File: src/rtl/clkdiv_pkg.sv
// Shared constants, types and helpers for the multi-channel clock divider.
package clkdiv_pkg;

  localparam int          CNT_W       = 26;
  localparam int unsigned DEFAULT_LIM = 249_999;

  typedef logic [CNT_W-1:0] lim_t;

  // Half-period limit that turns clk_hz into a square wave at out_hz.
  function automatic int unsigned lim_for_hz(input int unsigned clk_hz,
                                             input int unsigned out_hz);
    return clk_hz / (2 * out_hz) - 1;
  endfunction

endpackage

File: src/rtl/clock_divider_multi_if.sv
// Configuration bus for clock_divider_multi: limit write strobe and error pulse.
interface clock_divider_multi_if #(
  parameter int CNT_W = clkdiv_pkg::CNT_W
);
  logic             cfg_we;
  logic [3:0]       cfg_ch;
  logic [CNT_W-1:0] cfg_lim;
  logic             cfg_err;

  modport master (output cfg_we, output cfg_ch, output cfg_lim, input  cfg_err);
  modport slave  (input  cfg_we, input  cfg_ch, input  cfg_lim, output cfg_err);
endinterface

File: src/rtl/clkdiv_channel.sv
// One divider channel: counter, active/shadow limit, divided clock and tick.
module clkdiv_channel #(
  parameter int          CNT_W       = clkdiv_pkg::CNT_W,
  parameter int unsigned DEFAULT_LIM = clkdiv_pkg::DEFAULT_LIM
) (
  input  logic             clk_in,
  input  logic             reset,
  input  logic             en,
  input  logic             sync,
  input  logic             wr,
  input  logic [CNT_W-1:0] wr_lim,
  output logic             clk_out,
  output logic             tick
);

  logic [CNT_W-1:0] cnt;
  logic [CNT_W-1:0] lim;
  logic [CNT_W-1:0] shd;

  // lim only ever reloads from the old shd (wrap or sync), so a write in the
  // same cycle lands one reload later and no half-period is cut short.
  always_ff @(posedge clk_in or posedge reset) begin
    if (reset) begin
      cnt     <= '0;
      lim     <= CNT_W'(DEFAULT_LIM);
      shd     <= CNT_W'(DEFAULT_LIM);
      clk_out <= 1'b0;
      tick    <= 1'b0;
    end else begin
      tick <= 1'b0;
      if (wr) shd <= wr_lim;
      if (sync) begin
        cnt     <= '0;
        clk_out <= 1'b0;
        lim     <= shd;
      end else if (!en) begin
        cnt     <= '0;
        clk_out <= 1'b0;
      end else if (cnt == lim) begin
        cnt     <= '0;
        clk_out <= ~clk_out;
        tick    <= ~clk_out;
        lim     <= shd;
      end else begin
        cnt <= cnt + CNT_W'(1);
      end
    end
  end

endmodule

File: src/rtl/clock_divider_multi.sv
// Multi-channel programmable clock divider: config decode, error pulse, channels.
module clock_divider_multi #(
  parameter int          NCH         = 4,
  parameter int          CNT_W       = clkdiv_pkg::CNT_W,
  parameter int unsigned DEFAULT_LIM = clkdiv_pkg::DEFAULT_LIM
) (
  input  logic                   clk_in,
  input  logic                   reset,
  input  logic [NCH-1:0]         en,
  input  logic                   sync,
  clock_divider_multi_if.slave   cfg,
  output logic [NCH-1:0]         clk_out,
  output logic [NCH-1:0]         tick
);

  if (NCH < 1 || NCH > 16) begin : g_bad_nch
    $error("clock_divider_multi: NCH must be in 1..16");
  end
  if ((DEFAULT_LIM >> CNT_W) != 0) begin : g_bad_lim
    $error("clock_divider_multi: DEFAULT_LIM does not fit in CNT_W bits");
  end

  logic [NCH-1:0] wr_vec;

  always_ff @(posedge clk_in or posedge reset) begin
    if (reset) cfg.cfg_err <= 1'b0;
    else       cfg.cfg_err <= cfg.cfg_we && (int'(cfg.cfg_ch) >= NCH);
  end

  for (genvar c = 0; c < NCH; c++) begin : g_ch
    assign wr_vec[c] = cfg.cfg_we && (cfg.cfg_ch == 4'(c));

    clkdiv_channel #(
      .CNT_W       (CNT_W),
      .DEFAULT_LIM (DEFAULT_LIM)
    ) u_ch (
      .clk_in  (clk_in),
      .reset   (reset),
      .en      (en[c]),
      .sync    (sync),
      .wr      (wr_vec[c]),
      .wr_lim  (cfg.cfg_lim),
      .clk_out (clk_out[c]),
      .tick    (tick[c])
    );
  end

endmodule

File: src/flat_wrapper.sv
// flat-port wrapper written by rule: the top's interface ports become plain ports
module clock_divider_multi_flat 
#(
  parameter int          NCH         = 4,
  parameter int          CNT_W       = clkdiv_pkg::CNT_W,
  parameter int unsigned DEFAULT_LIM = clkdiv_pkg::DEFAULT_LIM
)
  (clk_in, reset, en, sync, clk_out, tick, cfg_cfg_we, cfg_cfg_ch, cfg_cfg_lim, cfg_cfg_err);
  clock_divider_multi_if #(.CNT_W(CNT_W)) cfg_i ();
  input  logic clk_in;
  input  logic reset;
  input  logic [NCH-1:0] en;
  input  logic sync;
  output logic [NCH-1:0] clk_out;
  output logic [NCH-1:0] tick;
  input wire logic [$bits(cfg_i.cfg_we)-1:0] cfg_cfg_we;
  input wire logic [$bits(cfg_i.cfg_ch)-1:0] cfg_cfg_ch;
  input wire logic [$bits(cfg_i.cfg_lim)-1:0] cfg_cfg_lim;
  output wire logic [$bits(cfg_i.cfg_err)-1:0] cfg_cfg_err;
  assign cfg_i.cfg_we = cfg_cfg_we;
  assign cfg_i.cfg_ch = cfg_cfg_ch;
  assign cfg_i.cfg_lim = cfg_cfg_lim;
  assign cfg_cfg_err = cfg_i.cfg_err;
  clock_divider_multi #(.NCH(NCH), .CNT_W(CNT_W), .DEFAULT_LIM(DEFAULT_LIM)) u_core (.clk_in(clk_in), .reset(reset), .en(en), .sync(sync), .cfg(cfg_i), .clk_out(clk_out), .tick(tick));
endmodule
File: config.mk
export PLATFORM = ihp-sg13g2
export DESIGN_NAME = clock_divider_multi_flat
export DESIGN_NICKNAME = d
export VERILOG_FILES = /design/src/rtl/clkdiv_pkg.sv /design/src/rtl/clock_divider_multi_if.sv /design/src/rtl/clkdiv_channel.sv /design/src/rtl/clock_divider_multi.sv /design/src/flat_wrapper.sv
export SDC_FILE = /design/constraint.sdc
export NUM_CORES = 1
export LEC_CHECK = 0
export ABC_AREA = 0
export BUFFER_PORTS_ARGS = -buffer_cell sg13g2_buf_4
export CAP_MARGIN = 10
export CORE_ASPECT_RATIO = 0.7
export CORE_MARGIN = 25
export CORE_UTILIZATION = 28
export CTS_BUF_LIST = sg13g2_buf_2 sg13g2_buf_4 sg13g2_buf_8
export DETAILED_ROUTE_END_ITERATION = 12
export SETUP_SLACK_MARGIN = 0.15
export SYNTH_ARGS = -nofsm -noshare
export SYNTH_HDL_FRONTEND = slang
export SYNTH_HIERARCHICAL = 1
export SYNTH_SLANG_ARGS = --single-unit
File: constraint.sdc
create_clock -name clk_in -period 2.2 [get_ports clk_in]
set_input_delay 0.44 -clock clk_in [delete_from_list [all_inputs] [get_ports clk_in]]
set_output_delay 0.44 -clock clk_in [all_outputs]
set_load 0.01 [all_outputs]
==> key figures, run 1 <==
Layout
  – Nets: 1408
  – Ratio of cells with drive above 1 in the final layout: 0.1140
  – Cell area after layout: 28850 µm²
  – Leading cell type in the layout, fill and taps excluded: dfrbpq_1
  – Final Util: 0.3098
  – Ant. Diodes: 0
  – Final cell count without fillers: 1377
  – Most frequent cells in the layout: 321 x dfrbpq_1, 148 x nor2_1, 144 x mux2_1, 132 x xor2_1, 112 x buf_1
  – Area grow syn2layout: 8.539%
  – Fill count: 5871

Route
  – Total wire length: 46790 µm
  – First-pass detailed-route iteration total: 4
  – Routed WL per cell: 33.98 µm
  – Drt via density: 6.707
  – Antenna viol nets, final: 0
  – WL Metal2: 22690 µm
  – 1st-iter DRT viols: 357
  – Via count: 9236
  – Routed wl Metal3: 23170 µm
  – DRC viols: 0
  – Metal4 wire length: 934 µm

Worst hold path
  – Hold depth: 1
  – Min-delay worst type: reg -> reg

Placed design
  – Cells after DPL: 1318
  – PortBufs: 46
  – DP HPWL: 35640 µm
  – Placer Congestion: 0.4405
  – Area after DPL: 27480 µm²

GRT
  – GRT Overall Usage: 0.04673
  – Number of global-route vias before repair: 9813
  – Initial antenna violation count: 0
  – Global-route wire length before repair: 70550 µm
  – Largest net degree at the start of global routing: 9
  – Grt ovf: 0

Setup path
  – CP Data Required Time: 2380 ps
  – Crit. End Element: flop
  – CP Max Fanout: 8
  – CP Class: reg -> reg
  – Worst setup SP type: flop
  – R2R depth: 6
  – CP arrival: 2030 ps

Synthesis
  – Netlist cell types: 26
  – Ys Warns: 8
  – Synth Area per Inst: 22.32 µm²
  – Cell Area, Synth: 26580 µm²
  – Net Count, Synth: 1229
  – Sequential fraction of the synthesis area: 0.5916
  – #FFs+latches synth: 321
  – Mapped Cells: 1191

Clocking
  – CTS Buf Count: 50
  – CTS tree: built
  – Resized Gates After CTS: 0
  – Post-cts hold buffer count: 0
  – Clk sink count: 321
  – CTS Root Cell: buf_8
  – H-tree depth: 3
  – Post-CTS Setup Repair Bufs: 0
  – Clk slew on worst S/H paths: 30 ps
  – Max clock buf depth: 3
  – Later-pin clock latency in the skew report: 300 ps

STA
  – RSZ-0062 raised after global routing: no
  – Max-slew violations: 0
  – Final Hold Viols: 0
  – Final Skew: 10.20 ps
  – Final period utilization: 0.8408
  – Slew @ Worst Pin: 432.4 ps
  – Relative slew slack: 0.8275
  – Min Clock Period, post-route: 1850 ps
  – Final setup TNS: 0 ps
  – Final setup viols: 0
  – Max-fanout violation count: 0
  – Fmax: 540.6 MHz

Floorplanning
  – Core area: 93120 µm²
  – Die width: 418.3 µm
  – Initial Utilization: 0.2855
  – Die height: 307.8 µm
  – Tap cell count: 0
  – Die Area: 128700 µm²
  – Rows: 67
  – Ports: 47

Run
  – Max-capacitance violation count: 0

Status
  – Status: completed

Power
  – Maximum vdd drop: 8482 µV
  – Total power: 14.26 mW
  – P per Cell Area: 494.3 nW/µm²
  – Leak: 4190 nW
[worst max-delay path, stage by stage, from the launching register on]
cell and delay, ps:
dfrbpq_1 260, xnor2_1 150, nor4_1 230, nand4_1 290, o21ai_1 310, buf_1 280, mux2_2 230
[synth_stat cells]
| master | number | area (µm²) |
|---|---|---|
| dfrbpq_1 | 321 | 15730 |
| nor2_1 | 148 | 1074 |
| mux2_1 | 144 | 2613 |
| xor2_1 | 132 | 1916 |
| xnor2_1 | 64 | 929.0 |
| nor4_1 | 60 | 653.2 |
| a21oi_1 | 52 | 471.7 |
| nand3_1 | 44 | 399.2 |
| nand4_1 | 44 | 479.0 |
| nand2_1 | 33 | 239.5 |
| buf_1 | 28 | 203.2 |
| mux2_2 | 24 | 479.0 |
| o21ai_1 | 21 | 190.5 |
| inv_1 | 15 | 81.65 |
| or3_1 | 12 | 152.4 |
| and4_1 | 8 | 116.1 |
| buf_16 | 8 | 362.9 |
| and2_1 | 4 | 36.29 |
| and4_2 | 4 | 65.32 |
| buf_8 | 4 | 94.35 |
| nor2_2 | 4 | 43.55 |
| nor2b_1 | 4 | 36.29 |
| nor3_2 | 4 | 65.32 |
| nor4_2 | 4 | 87.09 |
| or3_2 | 4 | 58.06 |
| nand2b_1 | 1 | 9.072 |
[layout make-up]
class                      count  area, µm²  share of cell area
clock buffer                  57       1344             0.04660
clock inverter                 2      23.59           0.0008176
inverter                      15      81.65            0.002830
multi-input combinational    815      10110              0.3505
sequential                   321      15730              0.5451
timing repair buffer         167       1562             0.05415
[path summary, 6_finish.rpt]
check	startpoint	end	slack, ps
setup / recovery	u_core/g_ch[2].u_ch/cnt[0]$_DFF_PP0_	u_core/g_ch[2].u_ch/lim[24]$_DFFE_PP0P_	350
setup reg to reg	u_core/g_ch[2].u_ch/cnt[0]$_DFF_PP0_	u_core/g_ch[2].u_ch/lim[24]$_DFFE_PP0P_	350
max in group asynchronous	reset	u_core/g_ch[1].u_ch/cnt[2]$_DFF_PP0_	1140
hold reg to reg	u_core/g_ch[3].u_ch/clk_out$_DFFE_PP0P_	u_core/g_ch[3].u_ch/tick$_DFF_PP0_	300
min in group asynchronous	reset	u_core/cfg.cfg_err$_DFF_PP0_	370
hold / removal	u_core/g_ch[3].u_ch/clk_out$_DFFE_PP0P_	u_core/g_ch[3].u_ch/tick$_DFF_PP0_	300
[kinds of logic after synthesis]
| family | after synthesis | synth area share |
|---|---|---|
| simple gates | 378 | 0.1322 |
| flops | 321 | 0.5916 |
| xor+xnor | 196 | 0.1070 |
| mux | 168 | 0.1163 |
| compound gates | 73 | 0.02491 |
| buf+inv | 55 | 0.02792 |
[state kept, by name (all words and copies together) (netlist names)]
signal and cells:
u_core/g_ch.u_ch/shd 104, u_core/g_ch.u_ch/clk_out 4, u_core/g_ch.u_ch/tick 4, u_core/g_ch.u_ch/cnt 104, u_core/g_ch.u_ch/lim 104, u_core/cfg.cfg_err 1
[layer usage]
layer | global-route usage | vias up | share of wire
Metal4 | 0.001375 | 0 | 0.020
Metal1 | - | 4790 | -
Metal5 | 0 | - | 0
Metal3 | 0.08492 | 129 | 0.50
Metal2 | 0.1022 | 4317 | 0.48
[report_power, final]
part | internal [mW] | total [mW] | switching, mW
Clock | 1.91 | 3.38 | 1.46
Combinational | 0.747 | 1.30 | 0.555
Sequential | 9.11 | 9.58 | 0.469
Total | 11.8 | 14.3 | 2.48
[through the flow]
stage          setup WS (ps)  hold WS, ps
6_report               350.1        301.4
5_1_grt                189.4        260.5
3_3_place_gp           450.4        294.0
2_1_floorplan          164.2        281.4
4_1_cts                353.4        263.8
3_5_place_dp           383.2        293.3
Note: power is estimated with default switching activity, not from simulation.
==> inputs of run 2 (changes only) <==
==> constraint.sdc (replaced) <==
create_clock -name clk_in -period 1.7 [get_ports clk_in]
set_input_delay 0.34 -clock clk_in [delete_from_list [all_inputs] [get_ports clk_in]]
set_output_delay 0.34 -clock clk_in [all_outputs]
set_load 0.01 [all_outputs]
==> key figures, run 2 (same netlist as run 1, synthesis figures left out) <==
STA
  – Final period utilization: 0.8722
  – Final Skew: 7.583 ps
  – Fmax: 674.5 MHz
  – Slew @ Worst Pin: 462.1 ps
  – Max-fanout violation count: 0
  – Final setup viols: 0
  – RSZ-0062 raised after global routing: yes
  – Min Clock Period, post-route: 1483 ps
  – Max-slew violations: 0
  – Relative slew slack: 0.8157
  – Final Hold Viols: 0
  – Final setup TNS: 0 ps

Power
  – Maximum vdd drop: 9117 µV
  – Switching Power: 3.277 mW
  – P per Cell Area: 625.7 nW/µm²
  – Total power: 18.59 mW
  – Leak: 4143 nW
  – Clk network pwr share: 0.235
  – Seq pwr share: 0.666
  – Comb pwr share: 0.099
  – Internal cell power: 15.31 mW
  – Sw frac: 0.1763

Route
  – Routed wl Metal3: 23940 µm
  – Via count: 9579
  – Drt via density: 6.694
  – Total wire length: 49030 µm
  – 1st-iter DRT viols: 422
  – DRC viols: 0
  – WL Metal2: 24400 µm
  – Routed WL per cell: 34.26 µm
  – Metal4 wire length: 685 µm
  – First-pass detailed-route iteration total: 5
  – Antenna viol nets, final: 0

Run
  – Max-capacitance violation count: 0

Floorplanning
  – Ports: 47
  – Rows: 67
  – Die height: 307.8 µm
  – Initial Utilization: 0.2855
  – Core area: 93120 µm²
  – Tap cell count: 0
  – Die Area: 128700 µm²
  – Die width: 418.3 µm

GRT
  – Initial antenna violation count: 0
  – GRT Overall Usage: 0.04844
  – Global-route wire length before repair: 73190 µm
  – Number of global-route vias before repair: 10090
  – Largest net degree at the start of global routing: 9
  – Grt ovf: 0

Setup path
  – Slowest stage delay, CP: 220 ps
  – CP Class: reg -> reg
  – Crit-path cells: xnor2_1 -> nor4_2 -> nand4_1 -> o21ai_1 -> buf_1 -> buf_4 -> buf_8 -> mux2_2
  – Crit. End Element: flop
  – CP arrival: 1660 ps
  – Crit path max-delay family: simple AND/OR/NAND/NOR gates
  – CP Data Required Time: 1880 ps
  – Critical path buffers and inverters: 3
  – Worst-path cell with the longest stage delay: dfrbpq_2
  – Worst setup SP type: flop
  – CP Max Fanout: 8

Clocking
  – Clk slew on worst S/H paths: 30 ps
  – Clk sink count: 321
  – CTS Buf Count: 50
  – Later-pin clock latency in the skew report: 300 ps
  – Post-cts hold buffer count: 0
  – Max clock buf depth: 3
  – CTS tree: built
  – CTS Root Cell: buf_8
  – H-tree depth: 3

Placed design
  – Placer Congestion: 0.4525
  – Area after DPL: 27830 µm²
  – DP HPWL: 37020 µm
  – PortBufs: 46

Layout
  – Ratio of cells with drive above 1 in the final layout: 0.1677
  – Fill count: 5857
  – Cell area after layout: 29710 µm²
  – Area grow syn2layout: 11.77%
  – FF+latch area: 15780 µm²
  – Leading cell type in the layout, fill and taps excluded: dfrbpq_1
  – Most frequent cells in the layout: 293 x dfrbpq_1, 148 x nor2_1, 144 x mux2_1, 132 x xor2_1, 131 x buf_1
  – Area occupied by multi-input gates: 10290 µm²
  – Final Util: 0.3191
  – Largest regs: u_core/g_ch.u_ch/cnt (104), u_core/g_ch.u_ch/lim (104), u_core/g_ch.u_ch/shd (104)
  – Nets: 1462
  – Ant. Diodes: 0

Status
  – Status: completed

Worst hold path
  – Min-delay worst type: in -> reg
==> run 2: changes by cell type in the layout (fill, tap and decap cells not counted), sizes merged <==
cell and change:
buf +54
==> run 2: power groups by stage <==
stage	registers, mW	logic [mW]	clock network (mW)
after floorplan	12.2	1.36	0
after detailed placement	12.5	1.71	0
after CTS	12.4	1.73	4.42
after global routing	12.5	2.00	4.70
after global placement	12.5	1.66	0
final	12.4	1.83	4.37
==> run 2: layer usage <==
layer	GRT usage	up-vias	share of wire
Metal5	0	-	0.000061
Metal4	0.0001310	2	0.014
Metal3	0.08726	141	0.49
Metal2	0.1082	4517	0.50
Metal1	-	4919	-
==> run 2: area by class of cell <==
| type | count | share of cell area |
|---|---|---|
| multi-input cells | 815 | 0.3463 |
| repair buffers | 221 | 0.07371 |
| inverters | 15 | 0.002992 |
| clock buffers | 57 | 0.04525 |
| flip-flops and latches | 321 | 0.5310 |
| clock inverters | 2 | 0.0007939 |
==> run 2: final timing paths <==
path	startpoint	endpoint	slack (ps)	cells after the start
worst max-delay path	u_core/g_ch[2].u_ch/cnt[14]$_DFF_PP0_	u_core/g_ch[2].u_ch/lim[20]$_DFFE_PP0P_	220	8
worst min-delay path	cfg_cfg_we	u_core/cfg.cfg_err$_DFF_PP0_	200	3
worst max register to register	u_core/g_ch[2].u_ch/cnt[14]$_DFF_PP0_	u_core/g_ch[2].u_ch/lim[20]$_DFFE_PP0P_	220	8
worst min register to register	u_core/g_ch[0].u_ch/clk_out$_DFFE_PP0P_	u_core/g_ch[0].u_ch/tick$_DFF_PP0_	300	1
max in group asynchronous	reset	u_core/g_ch[2].u_ch/lim[7]$_DFFE_PP1P_	700	6
min in group asynchronous	reset	u_core/cfg.cfg_err$_DFF_PP0_	280	2
==> run 2: stage by stage <==
step,hold WS [ps],cells,worst slack (ps)
6_report,199.8,1431,217.3
5_1_grt,169.6,1431,132.8
4_1_cts,161.8,1406,149.6
3_5_place_dp,286.9,1340,55.76
3_3_place_gp,283.1,1339,121.1
2_1_floorplan,281.4,1191,375.0
==> run 2: repair_timing <==
action,4_1_cts,5_1_grt
endpoints found under the setup margin,60,127
resized for setup,3,51
setup buffers,7,25
pin swaps,5,36
==> run 2: worst min-delay path, stage by stage <==
cell and delay [ps]:
buf_4 60, o21ai_1 40, inv_1 30
==> inputs of run 3 (changes only) <==
--- a/config.mk
+++ b/config.mk
@@ -8,11 +8,14 @@
 export ABC_AREA = 0
 export BUFFER_PORTS_ARGS = -buffer_cell sg13g2_buf_4
 export CAP_MARGIN = 10
+export CELL_PAD_IN_SITES_DETAIL_PLACEMENT = 0
+export CELL_PAD_IN_SITES_GLOBAL_PLACEMENT = 1
 export CORE_ASPECT_RATIO = 0.7
 export CORE_MARGIN = 25
 export CORE_UTILIZATION = 28
 export CTS_BUF_LIST = sg13g2_buf_2 sg13g2_buf_4 sg13g2_buf_8
 export DETAILED_ROUTE_END_ITERATION = 12
+export PLACE_DENSITY_LB_ADDON = 0.1
 export SETUP_SLACK_MARGIN = 0.15
 export SYNTH_ARGS = -nofsm -noshare
 export SYNTH_HDL_FRONTEND = slang
==> key figures, run 3 (same netlist as run 1, synthesis figures left out) <==
Run
  – Max-capacitance violation count: 0

Route
  – Via count: 9404
  – Total wire length: 54070 µm
  – Routed WL per cell: 37.29 µm
  – WL Metal2: 26250 µm
  – Antenna viol nets, final: 0
  – Drt via density: 6.486
  – DRC viols: 0
  – Routed wl Metal3: 27500 µm
  – Metal4 wire length: 315 µm
  – Top routing layer used: Metal4
  – 1st-iter DRT viols: 292
  – First-pass detailed-route iteration total: 4

STA
  – Final Hold Viols: 0
  – RSZ-0062 raised after global routing: no
  – Relative slew slack: 0.8587
  – Final Skew: 10.24 ps
  – Final setup viols: 0
  – Slew @ Worst Pin: 354.3 ps
  – Hold WS: 205.8 ps
  – Min Clock Period, post-route: 1449 ps
  – Final worst slack: 251.2 ps
  – Max-slew violations: 0
  – Final setup TNS: 0 ps
  – Max-fanout violation count: 0
  – Fmax: 690.2 MHz
  – Final period utilization: 0.8522

Placed design
  – Placement Setup Slack: 22.10 ps
  – Area after DPL: 27910 µm²
  – Placer Congestion: 0.4496
  – DP HPWL: 40640 µm
  – PortBufs: 46
  – Cells after DPL: 1351

Clocking
  – Clk sink count: 321
  – Clk slew on worst S/H paths: 30 ps
  – CTS Buf Count: 50
  – Later-pin clock latency in the skew report: 310 ps
  – Max clock buf depth: 3
  – H-tree depth: 3
  – CTS Root Cell: buf_8
  – Post-cts hold buffer count: 0
  – CTS tree: built

Layout
  – FF+latch area: 15770 µm²
  – Area occupied by multi-input gates: 10300 µm²
  – Cell area after layout: 29920 µm²
  – Largest regs: u_core/g_ch.u_ch/cnt (104), u_core/g_ch.u_ch/lim (104), u_core/g_ch.u_ch/shd (104)
  – Final cell count without fillers: 1450
  – Area grow syn2layout: 12.56%
  – Final Util: 0.3213
  – Ant. Diodes: 0
  – Fill count: 5915
  – Most frequent cells in the layout: 296 x dfrbpq_1, 149 x buf_1, 148 x nor2_1, 144 x mux2_1, 132 x xor2_1
  – Ratio of cells with drive above 1 in the final layout: 0.1655
  – Leading cell type in the layout, fill and taps excluded: dfrbpq_1
  – Nets: 1481

Setup path
  – Worst flop-to-flop path endpoint: u_core/g_ch[3].u_ch/lim[22]$_DFFE_PP0P_
  – Slowest stage delay, CP: 230 ps
  – CP Class: reg -> reg
  – Crit-path cells: xnor2_1 -> nor4_1 -> nand4_1 -> o21ai_1 -> buf_8 -> buf_4 -> mux2_2
  – Flop2flop setup slack: 250 ps
  – Worst R2R Start: u_core/g_ch[3].u_ch/cnt[0]$_DFF_PP0_
  – Crit. End Element: flop
  – CP Max Fanout: 8
  – Critical path buffers and inverters: 2
  – R2R depth: 7
  – CP Data Required Time: 1890 ps
  – Worst setup SP type: flop
  – Crit path max-delay family: simple AND/OR/NAND/NOR gates
  – CP arrival: 1630 ps
  – Worst-path cell with the longest stage delay: dfrbpq_2

Floorplanning
  – Die width: 418.3 µm
  – Die Area: 128700 µm²
  – Initial Utilization: 0.2855
  – Die height: 307.8 µm
  – Ports: 47
  – Core area: 93120 µm²
  – Rows: 67
  – Tap cell count: 0

Worst hold path
  – Hold Path Origin: en[0]
  – Min-delay worst type: in -> reg
  – Hold EP: u_core/g_ch[0].u_ch/clk_out$_DFFE_PP0P_
  – Hold depth: 3

Power
  – Maximum vdd drop: 8253 µV
  – P per Cell Area: 626.7 nW/µm²
  – Total power: 18.75 mW
  – Leak: 4120 nW

GRT
  – Grt ovf: 0
  – Initial antenna violation count: 0
  – Number of global-route vias before repair: 10470
  – Global-route wire length before repair: 79540 µm
  – Largest net degree at the start of global routing: 9
  – GRT Overall Usage: 0.05450

Status
  – Status: completed
run 3: changes by cell type in the layout (fill, tap and decap cells not counted):
cell,delta
a21oi_2,+1
nor4_2,+1
a21oi_1,-1
buf_2,-8
dfrbpq_2,-3
buf_8,+1
buf_4,+8
nor4_1,-1
dfrbpq_1,+3
buf_1,+18
run 3: worst max-delay path by stage:
stage                                           from                                 endpoint  slack, ps  depth (start not counted)
4_1_cts         u_core/g_ch[0].u_ch/cnt[0]$_DFF_PP0_  u_core/g_ch[0].u_ch/lim[21]$_DFFE_PP0P_        160                          7
2_1_floorplan   u_core/g_ch[0].u_ch/cnt[8]$_DFF_PP0_  u_core/g_ch[0].u_ch/lim[10]$_DFFE_PP0P_        380                          7
5_1_grt        u_core/g_ch[0].u_ch/cnt[22]$_DFF_PP0_    u_core/g_ch[0].u_ch/cnt[24]$_DFF_PP0_        140                          8
3_3_place_gp    u_core/g_ch[1].u_ch/cnt[0]$_DFF_PP0_  u_core/g_ch[1].u_ch/lim[25]$_DFFE_PP0P_         60                          7
3_5_place_dp    u_core/g_ch[1].u_ch/cnt[0]$_DFF_PP0_  u_core/g_ch[1].u_ch/lim[25]$_DFFE_PP0P_         20                          7
6_report        u_core/g_ch[3].u_ch/cnt[0]$_DFF_PP0_  u_core/g_ch[3].u_ch/lim[22]$_DFFE_PP0P_        250                          7
run 3: what timing repair did:
item,CTS,global route
gates resized for setup,10,53
setup buffers,6,34
cloned,0,0
pin swaps,4,44
setup endpoints to repair,83,128
run 3: worst register-to-register path, stage delays in order, from the launching register on:
cell and delay (ps):
dfrbpq_2 230, xnor2_1 150, nor4_1 180, nand4_1 150, o21ai_1 180, buf_8 130
buf_4 130, mux2_2 180
run 3: area by class of cell:
class                   count  share of cell area
repair buffers            240             0.07981
clock buffers              57             0.04494
flip-flops and latches    321              0.5271
inverters                  15            0.002971
clock inverters             2           0.0007884
multi-input cells         815              0.3444
run 3: report_power, final:
part / internal, mW / switching, mW
logic: 1.04 / 0.821
registers: 11.8 / 0.588
clock network: 2.48 / 2.02
total: 15.3 / 3.43
run 3: layer usage:
metal   up-vias  track usage
Metal2     4393       0.1160
Metal5        -            0
Metal3       42       0.1028
Metal1     4969            -
Metal4        0            0
